<file path="src/rtl/multicycle_sequencer.sv">
`default_nettype none
//==============================================================================
// Module      : multicycle_sequencer (+ multicycle_sequencer_pkg)
// Description : FETCH/DECODE/EXECUTE/MEM/WRITEBACK control sequencer for the
//               RV32I subset, with sticky HALT on illegal op or memory timeout.
//               Optional performance counters built when PERF_CNT_EN is defined.
// Revision    : 1.0 - initial release
//==============================================================================

package multicycle_sequencer_pkg;
    typedef struct packed {
        logic       reg_write;
        logic       mem_read;
        logic       mem_write;
        logic       mem_to_reg;
        logic       is_branch;
        logic       alu_src;
        logic [1:0] alu_op;
        logic [2:0] encoding;
    } control_type;
endpackage

module multicycle_sequencer
    import multicycle_sequencer_pkg::*;
#(
    parameter int unsigned MEM_TIMEOUT = 255
) (
    input  logic        clk,
    input  logic        reset,
    input  control_type ctrl_in,
    input  logic        alu_zero,
    output logic        imem_req,
    input  logic        imem_ready,
    output logic        dmem_req,
    output logic        dmem_we,
    input  logic        dmem_ready,
    output logic        ir_write,
    output logic        pc_write,
    output logic        pc_src,
    output control_type ex_control,
    output logic        reg_write_en,
    output logic        mem_to_reg,
    output logic        retire,
    output logic        halted,
    output logic [1:0]  err_code,
    output logic [31:0] cycle_count,
    output logic [31:0] instret_count
);

    localparam logic [2:0] c_st_fetch   = 3'd0;
    localparam logic [2:0] c_st_decode  = 3'd1;
    localparam logic [2:0] c_st_execute = 3'd2;
    localparam logic [2:0] c_st_mem     = 3'd3;
    localparam logic [2:0] c_st_wb      = 3'd4;
    localparam logic [2:0] c_st_halt    = 3'd5;

    localparam logic [1:0] c_err_illegal = 2'b01;
    localparam logic [1:0] c_err_imem    = 2'b10;
    localparam logic [1:0] c_err_dmem    = 2'b11;

    // Timeout fires on the wait cycle that would bring the count to MEM_TIMEOUT
    localparam logic [7:0] c_wait_last = 8'(MEM_TIMEOUT - 1);

    logic [2:0]  r_state;
    logic [2:0]  w_state_nxt;
    control_type r_ex_control;
    logic [1:0]  r_err;
    logic [7:0]  r_wait;

    logic w_fetch, w_decode, w_exec, w_mem, w_wb, w_halt;
    logic w_fetch_done, w_mem_done, w_fetch_to, w_mem_to;
    logic w_illegal, w_is_mem_op, w_branch_exec, w_retire, w_wait_clr;

    assign w_fetch  = (r_state == c_st_fetch);
    assign w_decode = (r_state == c_st_decode);
    assign w_exec   = (r_state == c_st_execute);
    assign w_mem    = (r_state == c_st_mem);
    assign w_wb     = (r_state == c_st_wb);
    assign w_halt   = (r_state == c_st_halt);

    assign w_fetch_done  = w_fetch & imem_ready;
    assign w_mem_done    = w_mem & dmem_ready;
    assign w_fetch_to    = w_fetch & ~imem_ready & (r_wait == c_wait_last);
    assign w_mem_to      = w_mem & ~dmem_ready & (r_wait == c_wait_last);
    assign w_illegal     = ~(ctrl_in.reg_write | ctrl_in.mem_write | ctrl_in.is_branch);
    assign w_is_mem_op   = r_ex_control.mem_read | r_ex_control.mem_write;
    assign w_branch_exec = w_exec & r_ex_control.is_branch;
    assign w_retire      = w_branch_exec | (w_mem_done & r_ex_control.mem_write) | w_wb;

    always_comb begin
        w_state_nxt = r_state;
        case (r_state)
            c_st_fetch: begin
                if (imem_ready)
                    w_state_nxt = c_st_decode;
                else if (w_fetch_to)
                    w_state_nxt = c_st_halt;
            end
            c_st_decode:
                w_state_nxt = w_illegal ? c_st_halt : c_st_execute;
            c_st_execute: begin
                if (r_ex_control.is_branch)
                    w_state_nxt = c_st_fetch;
                else if (w_is_mem_op)
                    w_state_nxt = c_st_mem;
                else
                    w_state_nxt = c_st_wb;
            end
            c_st_mem: begin
                if (dmem_ready)
                    w_state_nxt = r_ex_control.mem_write ? c_st_fetch : c_st_wb;
                else if (w_mem_to)
                    w_state_nxt = c_st_halt;
            end
            c_st_wb:   w_state_nxt = c_st_fetch;
            c_st_halt: w_state_nxt = c_st_halt;
            default:   w_state_nxt = c_st_fetch;
        endcase
    end

    assign w_wait_clr = ((w_state_nxt == c_st_fetch) && !w_fetch) ||
                        ((w_state_nxt == c_st_mem) && !w_mem);

    always_ff @(posedge clk) begin
        if (reset) begin
            r_state      <= c_st_fetch;
            r_ex_control <= '0;
            r_err        <= 2'b00;
            r_wait       <= 8'd0;
        end else begin
            r_state <= w_state_nxt;
            if (w_decode)
                r_ex_control <= ctrl_in;
            if (w_decode && w_illegal)
                r_err <= c_err_illegal;
            else if (w_fetch_to)
                r_err <= c_err_imem;
            else if (w_mem_to)
                r_err <= c_err_dmem;
            if (w_wait_clr)
                r_wait <= 8'd0;
            else if ((w_fetch & ~imem_ready) | (w_mem & ~dmem_ready))
                r_wait <= r_wait + 8'd1;
        end
    end

    assign imem_req     = ~reset & w_fetch;
    assign ir_write     = ~reset & w_fetch_done;
    assign pc_write     = ~reset & (w_fetch_done | (w_branch_exec & alu_zero));
    assign pc_src       = ~reset & w_branch_exec;
    assign dmem_req     = ~reset & w_mem;
    assign dmem_we      = ~reset & w_mem & r_ex_control.mem_write;
    assign reg_write_en = ~reset & w_wb;
    assign mem_to_reg   = ~reset & w_wb & r_ex_control.mem_to_reg;
    assign retire       = ~reset & w_retire;
    assign halted       = w_halt;
    assign ex_control   = r_ex_control;
    assign err_code     = r_err;

`ifdef PERF_CNT_EN
    logic [31:0] r_cycle_cnt;
    logic [31:0] r_instret;

    always_ff @(posedge clk) begin
        if (reset) begin
            r_cycle_cnt <= 32'd0;
            r_instret   <= 32'd0;
        end else begin
            if (!w_halt)
                r_cycle_cnt <= r_cycle_cnt + 32'd1;
            if (w_retire)
                r_instret <= r_instret + 32'd1;
        end
    end

    assign cycle_count   = r_cycle_cnt;
    assign instret_count = r_instret;
`else
    assign cycle_count   = 32'd0;
    assign instret_count = 32'd0;
`endif

endmodule

`default_nettype wire

</file>
<file path="config.mk">
export PLATFORM = ihp-sg13g2
export DESIGN_NAME = multicycle_sequencer
export DESIGN_NICKNAME = d
export VERILOG_FILES = /design/src/rtl/multicycle_sequencer.sv
export SDC_FILE = /design/constraint.sdc
export NUM_CORES = 1
export LEC_CHECK = 0
export BUFFER_PORTS_ARGS = -buffer_cell sg13g2_buf_2
export CORE_ASPECT_RATIO = 0.9
export CORE_MARGIN = 24
export CORE_UTILIZATION = 50
export DETAILED_ROUTE_END_ITERATION = 12
export HOLD_SLACK_MARGIN = 0.15
export PLACE_DENSITY = 0.83
export SYNTH_ARGS = -nofsm -noshare
export SYNTH_HDL_FRONTEND = slang
export SYNTH_SLANG_ARGS = --single-unit
</file>
<file path="constraint.sdc">
create_clock -name clk -period 2.3 [get_ports clk]
set_input_delay 0.23 -clock clk [delete_from_list [all_inputs] [get_ports clk]]
set_output_delay 0.23 -clock clk [all_outputs]
set_load 0.05 [all_outputs]
</file>
======== After elaboration in Yosys (flattened, before gate mapping) ========
Index checks and enable logic that the tools add are counted.
word-level totals
  bits in registers ....................... 24
  word-level logic and storage cells ...... 73
operators by class
  reductions and logical operators ........ 12
  bitwise logic cells ..................... 29
  equality and inequality tests ........... 7
  $add $sub $neg .......................... 1
  muxes and demuxes ....................... 12
operator list
  cell                                                              number
  3-bit 2-to-1 mux                                                  8
  1-bit AND                                                         18
  3-bit one-hot mux with 5 select lines                             1
  3-bit by 2-bit == test with 1-bit output (second input constant)  3
  8-bit by 1-bit adder with 8-bit output (second input constant)    1
  8-bit == test (second input constant)                             1
  1-bit bitwise OR                                                  7
  3-bit == test (second input constant)                             2
  3-bit zero test                                                   2
  2-bit 2-to-1 mux                                                  2
  1-bit inverter                                                    4
  2-bit OR reduction                                                2
  3-bit by 1-bit == test with 1-bit output (second input constant)  1
  1-bit logical AND                                                 3
  3-bit nonzero test                                                1
  1-bit zero test                                                   2
  2-bit nonzero test                                                1
  1-bit logical OR                                                  1
  1-bit 2-to-1 mux                                                  1

======== Longest topological paths before layout ========
Gate-level depths: netlist of run 1.
  word-level depth ........................ 10
  depth in mapped cells ................... 7

======== Worst setup path before layout of run 1 ========
No wires, ideal clock.
  path kind ............................... register to output
  from .................................... register r_state[2]
  to ...................................... output port retire
  data arrival time ....................... 1.533 ns
  required time ........................... 2.070 ns
  path slack .............................. 0.537 ns
  cell stages (with the launch flop) ...... 6
  cells stage by stage .................... dfrbpq_1 > buf_8 > nand2b_1 > nor3_1 > and2_1 > a21o_1
on the way
  longest elaborated chain between the ends .. 6
  elaborated cells on any way between the ends .. 9
  those cells by class .................... 3 x eq/ne; 6 x bitwise
RTL lines
  item                                      RTL line  source
  from (decl)                               64        logic [2:0] r_state;
  from (signal assigned)                    126       r_state <= c_st_fetch;
  from (signal assigned)                    131       r_state <= w_state_nxt;
  3-bit by 2-bit == test with 1-bit output  77        assign w_mem = (r_state == c_st_mem);
  1-bit AND                                 82        assign w_mem_done = w_mem & dmem_ready;
  1-bit AND                                 88        assign w_retire = w_branch_exec | (w_mem_done & r_ex_control.mem_write) | w_wb;
  1-bit bitwise OR                          88
  1-bit bitwise OR *                        88
  1-bit AND *                               155       assign retire = ~reset & w_retire;
  to (decl)                                 43        output logic retire,
Mark *: on every way between the ends. The rest lies on a longest branch, timed or not.

======== Worst setup path in the final report of run 1 ========
Same ends and word-level chain as after synthesis.

==> results of run 1 <==
[power groups by stage]
stage	clock, W	combinational (W)	sequential [W]
floorplan	0	0.000213	0.000623
global placement	0	0.000238	0.000607
detailed placement	0	0.000239	0.000607
CTS	0.000178	0.000240	0.000599
global route	0.000196	0.000267	0.000601
finish	0.000167	0.000246	0.000600
[cells in the mapped netlist]
master | instances | share of area (%)
a21o_1 | 2 | 0.84
inv_1 | 5 | 0.90
and3_1 | 3 | 1.3
nor2_1 | 3 | 0.72
tiehi | 1 | 0.24
tielo | 1 | 0.24
nand3b_1 | 2 | 0.84
buf_4 | 3 | 1.4
nor4_1 | 2 | 0.72
dfrbpq_1 | 24 | 39
nor2b_1 | 4 | 1.2
nor2_2 | 1 | 0.36
or3_1 | 6 | 2.5
a22oi_1 | 1 | 0.36
buf_1 | 67 | 16
nand2_2 | 1 | 0.36
a21o_2 | 1 | 0.48
nand2b_1 | 3 | 0.90
buf_8 | 3 | 2.3
or2_2 | 1 | 0.36
a21oi_1 | 18 | 5.4
and2_1 | 7 | 2.1
nor3_1 | 4 | 1.2
a221oi_1 | 11 | 5.3
nand3_1 | 4 | 1.2
or3_2 | 5 | 2.4
nand2_1 | 30 | 7.2
buf_2 | 3 | 0.90
nand4_1 | 2 | 0.72
o21ai_1 | 8 | 2.4
[sequential cells by signal, summed over array words and instances (netlist names)]
register	count
err_code	2
ex_control	11
r_state	3
r_wait	8
[stage by stage]
stage	setup WS, ns	hold slack (ns)	util, %
after detailed placement	1.02	0.293	61.8
after CTS	0.808	0.193	63.1
after floorplan	0.537	0.290	-
after global routing	0.675	0.187	63.1
final	0.806	0.202	63.1
after global placement	1.04	0.286	61.8
[path summary, 6_finish.rpt]
path | to | slack (ns) | cells past startpoint
hold reg to reg | ex_control[4] | 0.30 | 2
setup reg to reg | r_wait[2] | 1.00 | 6
hold / removal | ex_control[7] | 0.20 | 3
setup / recovery | retire | 0.81 | 6
[cell type report]
cell class / count / area share (%)
clock buffer: 5 / 2.07
inverter: 5 / 0.776
multi-input combinational: 119 / 33.5
sequential: 24 / 33.5
tie: 88 / 18.2
timing repair buffer: 48 / 11.9
[critical path, cell delays in order (launching register included)]
cell and delay, ns:
dfrbpq_1 0.24, buf_1 0.14, inv_1 0.09, nor4_1 0.26, nand2b_1 0.13, a21o_1 0.07
buf_2 0.14
[cells by family after synthesis]
family          count (synthesis)  share of synthesized area [%]
other cells                     2                          0.481
flops                          24                           38.9
compound gates                 41                           14.8
simple gates                   78                           24.1
buf+inv                        81                           21.7
[per-layer routing]
metal | vias to the layer above | global-route usage, %
Metal5 | - | 0
Metal4 | 0 | 0
Metal3 | 9 | 11.5
Metal2 | 610 | 12.4
Metal1 | 757 | -
==> key figures, run 1 <==
Status
  – Status: complete, no violations

Drt
  – Post-route Metal2 wirelength: 3.04 mm
  – Metal3 wirelength from detailed routing: roughly 3.8 mm
  – Via count normalized by instance count: 4.76
  – Remaining number of nets flagged by the antenna check after routing: 0
  – DRC violations left: 0
  – Via count: roughly 1.4k
  – Topmost layer with routed signal wires: Metal4
  – Initial DRC Count: 127
  – Total length of routed wires: 6.87 mm
  – Initial DRT Pass Iterations: 4
  – Final routed wire length divided by cell count: 23.8 µm
  – Wire length on Metal4: between 40 and 50 µm

Pwr
  – Switching share of power: 29.4%
  – Pwr Density: 289 nW/µm²
  – Power after layout: approximately 0.001 W
  – Cell internal pwr: 0.000715 W
  – Maximum resistive drop on vdd: roughly 0.0022 V
  – Part of the power in registers: approximately three fifths
  – Combinational power share: between 20% and 30%
  – Leakage power total: 134 nW
  – Portion of total power attributed to the clock network: roughly 17%
  – Switching component of the power: 0.000298 W

Synthesis
  – Post-Synthesis Cells: approximately 230
  – Share of the yosys chip area belonging to registers: 38.9%
  – Yosys Warn Count: 1
  – Synthesized area per cell: between 10 and 15 µm²
  – Distinct cells, synth: 30
  – Synth Register Bits: 24
  – Total standard cell area after synthesis: between 3000 and 4000 µm²

STA
  – Tmin final: 1.49 ns
  – Max Slew Vio Count: 0
  – Setup repair after global routing missed its margin: no
  – Setup Skew: 0.00220 ns
  – Worst-case headroom to the max-slew limit: 87.3%
  – Final total negative setup slack: 0 ns
  – Achievable frequency: roughly 670 MHz
  – Actual slew at the worst max-slew pin: ~0.32 ns
  – Final hold viol count: 0
  – Number of max-fanout violations in the final report: 0
  – Setup Viol. Count Final: 0
  – Portion of the clock cycle consumed by the worst path in the final layout: 65.0%

Floorplanning
  – Tapcell Cnt: 0
  – I/O pin total: just over 100
  – Area of the placeable core: roughly 5600 µm²
  – # rows: 18
  – Starting Density: a little over half
  – Die boundary width: between 100 and 150 µm
  – Vertical extent of the die: 122 µm
  – Area enclosed by the die boundary: 15800 µm²

Layout
  – Fillcell total: about 330
  – Most frequent cells in the layout: tielo, buf_2, nand2_1
  – Share of post-route cells with drive strength above 1: ~18%
  – Commonest non-fill, non-tap cell in the layout: tielo
  – Seq. cell area: between 1000 and 1500 µm²
  – Count of antenna diodes in the layout: 0
  – Nets@finish: 307
  – Combined area of the multi-input logic cells: about 1200 µm²
  – Post-route standard cell area excluding fillers: 3510 µm²
  – Final Instance Count excl. Fillers: between 200 and 300
  – Area grow syn2layout: 16.1%

Worst setup path
  – Capturing element type of the critical path: primary output
  – FF-to-FF Start: r_state[1]
  – CP Launch Type: flip-flop
  – Arrival time of data at the critical path endpoint: between 1 and 1.5 ns
  – Launching element of the worst setup path: r_state[2]
  – Maximum net fanout on the critical path: 6
  – CP Class: flip-flop to primary output
  – Required time of the critical path: 2.07 ns

GRT
  – Wire length of the first global-routing pass: approximately 10 mm
  – Via count of the first global-routing pass: 1519
  – Number of antenna violations at the first check in global routing: 0
  – Aggregate global routing overflow: 0
  – Pin count of the biggest net entering global routing: 9
  – Total routing resource utilization after global routing: under 10%

Placed design
  – Number of I/O port buffers: 38
  – Post-place instance area: 3430 µm²
  – Number of placed instances with taps included: between 200 and 300
  – GPL Wtd Cong: between 0.5 and 0.6
  – HPWL reported at the end of detailed placement: 5.90 mm

Hold path
  – Origin of the worst min-delay path: ctrl_in[7]
  – Path type of the worst min-delay path: input pin to flip-flop

Clock tree
  – Clock-pin transition on the worst setup and hold timing paths: about 0.04 ns
  – CTS H-tree lvls: 2
  – CTS sink cnt: 24
  – Insertion delay to the later sink of the worst-skew pair: 0.19 ns
  – Max clock buf depth: 2
  – CTS tree: built
  – Quantity of hold-fixing buffers added after cts: 0
  – Clk root buf: buf_4
  – Clock buffer count from CTS: 5
  – Post-CTS setup buffer count: 0
  – Post-cts sizing count: 0

Flow run
  – # Max-Cap Violations: 0
(Power assumes the default switching activity.)
==> run 2, diff against run 1 <==
CORE_UTILIZATION = 47   (was 50)
PLACE_DENSITY = 0.78   (was 0.83)
clock period = 1.4 ns   (was 2.3 ns; I/O delays follow)
==> run 2 against run 1 <==
Effect of this change: critical path depth stayed put; combinational power is 78% higher; register-to-register slack worse by 0.80 ns; cell count is 4.5% higher; worst hold slack worse by 0.0047 ns; die area is 3.9% higher; clock skew is 0.0024 ns higher; clock-buffer cell count stayed put; first-iteration DRC count is 52% lower; power is 67% higher.
==> key figures, run 2 (synthesized netlist as in run 1, its figures left out) <==
Worst setup path
  – Critical path cell sequence: buf_1, nor2b_2, nand3_1, inv_1, a21o_1, buf_2
  – Maximum net fanout on the critical path: 7 (+1)
  – Capturing element type of the critical path: primary output
  – Required time of the critical path: 1.26 ns (-0.81 ns)
  – Worst path slowest cell: dfrbpq_2
  – Arrival time of data at the critical path endpoint: 1.18 ns (-0.08 ns)
  – Crit-path max cell delay: 0.23 ns (-0.03 ns)
  – CP Class: flip-flop to primary output
  – CP Launch Type: flip-flop

Layout
  – Core Util, Final: 61.6% (-1.5 points)
  – Commonest non-fill, non-tap cell in the layout: tielo
  – Fillcell total: 335 (+2.4%)
  – Share of post-route cells with drive strength above 1: 19.5% (+1.5 points)
  – Final Instance Count excl. Fillers: 302 (+4.5%)
  – Nets@finish: 320 (+4.2%)
  – Combined area of the multi-input logic cells: 1200 µm² (+2.2%)
  – Most frequent cells in the layout: tielo, buf_2, nand2_1
  – Largest register FFs: 11 (unchanged)
  – Count of antenna diodes in the layout: 0 (unchanged)
  – Post-route standard cell area excluding fillers: 3740 µm² (+6.7%)
  – Seq. cell area: 1180 µm² (+0.31%)
  – Area grow syn2layout: 23.9%

STA
  – Setup Skew: 0.00456 ns (+0.00236 ns)
  – Actual slew at the worst max-slew pin: 0.221 ns (-0.0975 ns)
  – Setup repair after global routing missed its margin: no
  – Crit path setup slack, layout: 0.0810 ns (-0.725 ns)
  – Setup Viol. Count Final: 0 (unchanged)
  – Worst-case hold slack: 0.198 ns (-0.00473 ns)
  – Worst-case headroom to the max-slew limit: 91.2% (+3.9 points)
  – Tmin final: approximately 1.3 ns
  – Achievable frequency: 758 MHz
  – Final hold viol count: 0 (unchanged)
  – Max Slew Vio Count: 0 (unchanged)
  – Portion of the clock cycle consumed by the worst path in the final layout: between 90 and 100%
  – Number of max-fanout violations in the final report: 0 (unchanged)

Floorplanning
  – Tapcell Cnt: 0 (unchanged)
  – Die boundary width: 132 µm (+2.0%)
  – Area of the placeable core: 6070 µm² (+9.3%)
  – Vertical extent of the die: 124 µm (+1.9%)
  – Area enclosed by the die boundary: 16400 µm² (+3.9%)
  – # rows: 19 (+1)
  – Starting Density: 49.8% (-4.6 points)
  – I/O pin total: 103 (unchanged)

Pwr
  – Switching component of the power: 0.000497 W (+67%)
  – Combinational power share: 25.8% (+1.5 points)
  – Switching share of power: 29.3% (-0.087 points)
  – Cell internal pwr: 0.00120 W (+67%)
  – Pwr Density: 453 nW/µm² (+57%)
  – Leakage power total: 160 nW (+20%)
  – Part of the power in registers: 58.3% (-0.9 points)
  – Portion of total power attributed to the clock network: 15.9% (-0.6 points)
  – Maximum resistive drop on vdd: 0.00397 V (+84%)

Clock tree
  – Clock buffer count from CTS: 5 (unchanged)
  – CTS H-tree lvls: 2 (unchanged)
  – Post-CTS setup buffer count: 0 (unchanged)
  – Clock-pin transition on the worst setup and hold timing paths: 0.04 ns (about the same)
  – CTS sink cnt: 24 (unchanged)
  – Clk root buf: buf_4
  – CTS tree: built
  – Max clock buf depth: 2 (unchanged)
  – Insertion delay to the later sink of the worst-skew pair: 0.19 ns (about the same)

Hold path
  – Path type of the worst min-delay path: input pin to flip-flop

Placed design
  – GPL Wtd Cong: 0.579 (+7.4%)
  – Number of I/O port buffers: 38 (unchanged)
  – HPWL reported at the end of detailed placement: 6.10 mm (+3.5%)
  – Post-place instance area: 3460 µm² (+0.90%)
  – Worst slack after detailed placement: 0.219 ns (-0.802 ns)
  – Number of placed instances with taps included: 285 (+0.35%)

Drt
  – Final routed wire length divided by cell count: 24.7 µm (+4.0%)
  – Remaining number of nets flagged by the antenna check after routing: 0 (unchanged)
  – Via count: 1486 (+8.0%)
  – Via count normalized by instance count: 4.92 (+3.3%)
  – DRC violations left: 0 (unchanged)
  – Initial DRT Pass Iterations: 4 (unchanged)
  – Initial DRC Count: 61 (-52%)
  – Total length of routed wires: 7.46 mm (+8.7%)

GRT
  – Total routing resource utilization after global routing: 5.98% (+0.017 points)
  – Via count of the first global-routing pass: 1590 (+4.7%)
  – Number of antenna violations at the first check in global routing: 0 (unchanged)
  – Wire length of the first global-routing pass: 10.8 mm (+5.8%)
  – Pin count of the biggest net entering global routing: 9 (unchanged)
  – Aggregate global routing overflow: 0 (unchanged)

Status
  – Status: complete, no violations

Flow run
  – # Max-Cap Violations: 0 (unchanged)
[run 2: final cells by class]
cell class / instances / area share (%)
flip-flops and latches: 24 / 31.5
inverters: 5 / 0.728
clock buffers: 5 / 1.94
multi-input cells: 119 / 32.1
tie cells: 88 / 17.1
repair buffers: 61 / 16.6
[run 2: per-stage QoR]
stage | setup TNS (ns) | total power [W]
2_1_floorplan | -0.00817 | 0.00138
3_3_place_gp | 0 | 0.00139
3_5_place_dp | 0 | 0.00140
4_1_cts | 0 | 0.00168
5_1_grt | 0 | 0.00176
6_report | 0 | 0.00169
[run 2: final timing paths]
| path | startpoint | to | slack, ns | depth (start not counted) |
|---|---|---|---|---|
| max | r_state[1] | pc_write | 0.08 | 6 |
| min | imem_ready | err_code[0] | 0.20 | 3 |
| min reg2reg | ex_control[0] | ex_control[0] | 0.31 | 2 |
| max reg2reg | r_state[0] | r_wait[3] | 0.20 | 5 |
[run 2: critical path, delay by kind of cell (launching register included)]
family                 cells  cell delay (ns)
and+or+nand+nor            2             0.31
buffers and inverters      3             0.34
AOI/OAI and AO/OA          1             0.10
DFF                        1             0.23
[run 2: per-layer routing]
layer	global-route usage, %	wire [µm]	vias up
Metal4	0	128	2
Metal5	0	10	-
Metal3	10.9	3920	31
Metal1	-	-	787
Metal2	13.2	3400	666
[run 2: power by group through the flow]
stage               registers, W  clock network [W]  logic, W
finish                  0.000987           0.000270  0.000437
floorplan                0.00102                  0  0.000353
CTS                     0.000986           0.000277  0.000421
detailed placement      0.000998                  0  0.000400
global route            0.000989           0.000303  0.000466
global placement        0.000996                  0  0.000397
[run 2: repair_timing]
action                                 in CTS  in global routing
resized for setup                           0                  3
endpoints found under the hold margin      12                  0
hold buffers                               12                  0
setup endpoints to repair                   0                  3
==> run 3, diff against run 2 <==
GPL_TIMING_DRIVEN = 0   (was default)
==> run 3 against run 2 <==
Effect of this change: global-route usage increased by 0.68 points; sequential share of layout area down 4.9 points; critical endpoint unchanged; clock skew decreased by 0.0011 ns.
==> key figures, run 3 (synthesized netlist as in run 1, its figures left out) <==
Clock tree
  – Clock buffer count from CTS: 5 (unchanged)
  – Clock-pin transition on the worst setup and hold timing paths: 0.04 ns (about the same)
  – CTS sink cnt: 24 (unchanged)
  – Max clock buf depth: 2 (unchanged)
  – Insertion delay to the later sink of the worst-skew pair: 0.19 ns (about the same)
  – CTS H-tree lvls: 2 (unchanged)
  – CTS tree: built
  – Clk root buf: buf_4

GRT
  – Number of antenna violations at the first check in global routing: 0 (unchanged)
  – Via count of the first global-routing pass: 1721 (+8.2%)
  – Total routing resource utilization after global routing: 6.66% (+0.68 points)
  – Wire length of the first global-routing pass: 12.0 mm (+11%)
  – Pin count of the biggest net entering global routing: 9 (unchanged)
  – Aggregate global routing overflow: 0 (unchanged)

Worst setup path
  – Required time of the critical path: 1.26 ns (about the same)
  – CP Launch Type: flip-flop
  – Maximum net fanout on the critical path: 8 (+1)
  – Worst path slowest cell: dfrbpq_1
  – Minimum setup slack among reg-to-reg paths: 0.15 ns (-0.05 ns)
  – R2R depth: 9 (+4)
  – Arrival time of data at the critical path endpoint: 1.17 ns (about the same)
  – Crit-path max cell delay: 0.19 ns (-0.04 ns)
  – Capturing element type of the critical path: primary output
  – Critical path cell sequence: buf_8, buf_2, nor3_2, nor2b_2, and2_1, a21o_1, buf_2
  – CP Class: flip-flop to primary output
  – Cell with the most instances on the worst path: buf_2

Floorplanning
  – Area enclosed by the die boundary: 16400 µm² (unchanged)
  – Die boundary width: 132 µm (unchanged)
  – Vertical extent of the die: 124 µm (unchanged)
  – I/O pin total: 103 (unchanged)
  – # rows: 19 (unchanged)
  – Area of the placeable core: 6070 µm² (unchanged)
  – Tapcell Cnt: 0 (unchanged)
  – Starting Density: 49.8% (unchanged)

Pwr
  – Combinational power share: 29.2% (+3.4 points)
  – Part of the power in registers: 55.3% (-3.0 points)
  – Switching component of the power: 0.000522 W (+5.0%)
  – Portion of total power attributed to the clock network: 15.5% (-0.4 points)
  – Maximum resistive drop on vdd: 0.00706 V (+78%)
  – Cell internal pwr: 0.00125 W (+4.7%)
  – Leakage power total: 126 nW (-22%)
  – Switching share of power: 29.4% (+0.046 points)
  – Pwr Density: 402 nW/µm² (-11%)

Drt
  – Via count: 1689 (+14%)
  – Initial DRC Count: 112 (+84%)
  – Final routed wire length divided by cell count: 21.2 µm (-14%)
  – Via count normalized by instance count: 4.43 (-9.9%)
  – Metal3 wirelength from detailed routing: 4.22 mm (+7.7%)
  – Initial DRT Pass Iterations: 4 (unchanged)
  – Total length of routed wires: 8.08 mm (+8.3%)
  – Wire length on Metal4: 184 µm (+44%)
  – DRC violations left: 0 (unchanged)
  – Remaining number of nets flagged by the antenna check after routing: 0 (unchanged)
  – Post-route Metal2 wirelength: 3.67 mm (+8.0%)
  – Topmost layer with routed signal wires: Metal4

Placed design
  – Worst slack after detailed placement: -0.0514 ns (-0.270 ns)
  – Number of placed instances with taps included: 359 (+26%)
  – Number of I/O port buffers: 38 (unchanged)
  – HPWL reported at the end of detailed placement: 6.78 mm (+11%)
  – GPL Wtd Cong: 0.566 (-2.2%)

Status
  – Status: complete, no violations

Layout
  – Fillcell total: 305 (-9.0%)
  – Final Instance Count excl. Fillers: 381 (+26%)
  – Share of post-route cells with drive strength above 1: 19.7% (+0.15 points)
  – Commonest non-fill, non-tap cell in the layout: buf_1
  – Most frequent cells in the layout: buf_1, tielo, buf_2
  – Area grow syn2layout: 46.2%
  – Count of antenna diodes in the layout: 0 (unchanged)
  – Largest register FFs: 11 (unchanged)
  – Nets@finish: 399 (+25%)

STA
  – Worst-case hold slack: 0.197 ns (-0.000497 ns)
  – Achievable frequency: 762 MHz (+0.47%)
  – Number of max-fanout violations in the final report: 0 (unchanged)
  – Setup repair after global routing missed its margin: no
  – Tmin final: 1.31 ns (-0.00621 ns)
  – Final hold viol count: 0 (unchanged)
  – Worst-case headroom to the max-slew limit: 90.4% (-0.80 points)
  – Crit path setup slack, layout: 0.0872 ns (+0.00621 ns)
  – Max Slew Vio Count: 0 (unchanged)
  – Setup Skew: 0.00349 ns (-0.00106 ns)
  – Setup Viol. Count Final: 0 (unchanged)
  – Actual slew at the worst max-slew pin: 0.241 ns (+0.0200 ns)
  – Portion of the clock cycle consumed by the worst path in the final layout: 93.8% (-0.44 points)

Hold path
  – Path type of the worst min-delay path: input pin to flip-flop
  – Number of stages on the worst hold path: 3 (unchanged)

Flow run
  – # Max-Cap Violations: 0 (unchanged)
==> run 3: timing repair <==
item	4_1_cts	5_1_grt
hold buffers	11	0
endpoints found under the setup margin	9	19
pin swaps	1	3
hold endpoints to repair	11	0
resized for setup	4	7
setup buffers	0	6
==> run 3: cell type report <==
type	count	area [µm²]	share of cell area [%]
Inverter	5	29.0	0.658
Clock buffer	5	72.6	1.64
Sequential cell	24	1180	26.6
Timing Repair Buffer	64	642	14.6
Tie cell	88	639	14.5
Multi-Input combinational cell	119	1230	27.8
Buffer	76	628	14.2
==> run 3: metrics by stage <==
step | cell area [µm²] | total power (W) | utilization [%] | TNS [ns]
floorplan | 3670 | 0.00138 | - | -0.00817
global placement | 4010 | 0.00145 | 66.1 | 0
detailed placement | 4080 | 0.00146 | 67.2 | -0.129
CTS | 4340 | 0.00176 | 71.6 | 0
global route | 4410 | 0.00185 | 72.7 | 0
finish | 4410 | 0.00178 | 72.7 | 0
==> run 3: path summary, 6_finish.rpt <==
kind / to / start
setup / recovery: pc_write / r_state[2]
hold / removal: err_code[0] / imem_ready
hold reg to reg: ex_control[10] / ex_control[10]
setup reg to reg: ex_control[3] / r_state[1]
==> run 3: power groups by stage <==
stage                     combinational [W]  sequential (W)  clock (W)
final                              0.000518        0.000982   0.000275
after global placement             0.000457        0.000992          0
after detailed placement           0.000469        0.000994          0
after CTS                          0.000492        0.000982   0.000283
after global routing               0.000557        0.000984   0.000311
after floorplan                    0.000353         0.00102          0
==> run 3: routing by layer <==
metal | up-vias | global-route usage, %
Metal1 | 942 | -
Metal2 | 702 | 14.8
Metal3 | 45 | 12.1
Metal4 | 0 | 0.0555
Metal5 | - | 0
==> run 3: critical path, delay by kind of cell (launching register included) <==
family / cells / cell delay, ns
AND/OR/NAND/NOR: 3 / 0.39
buffers and inverters: 3 / 0.34
flip-flops: 1 / 0.19
AO/OA/AOI/OAI: 1 / 0.07
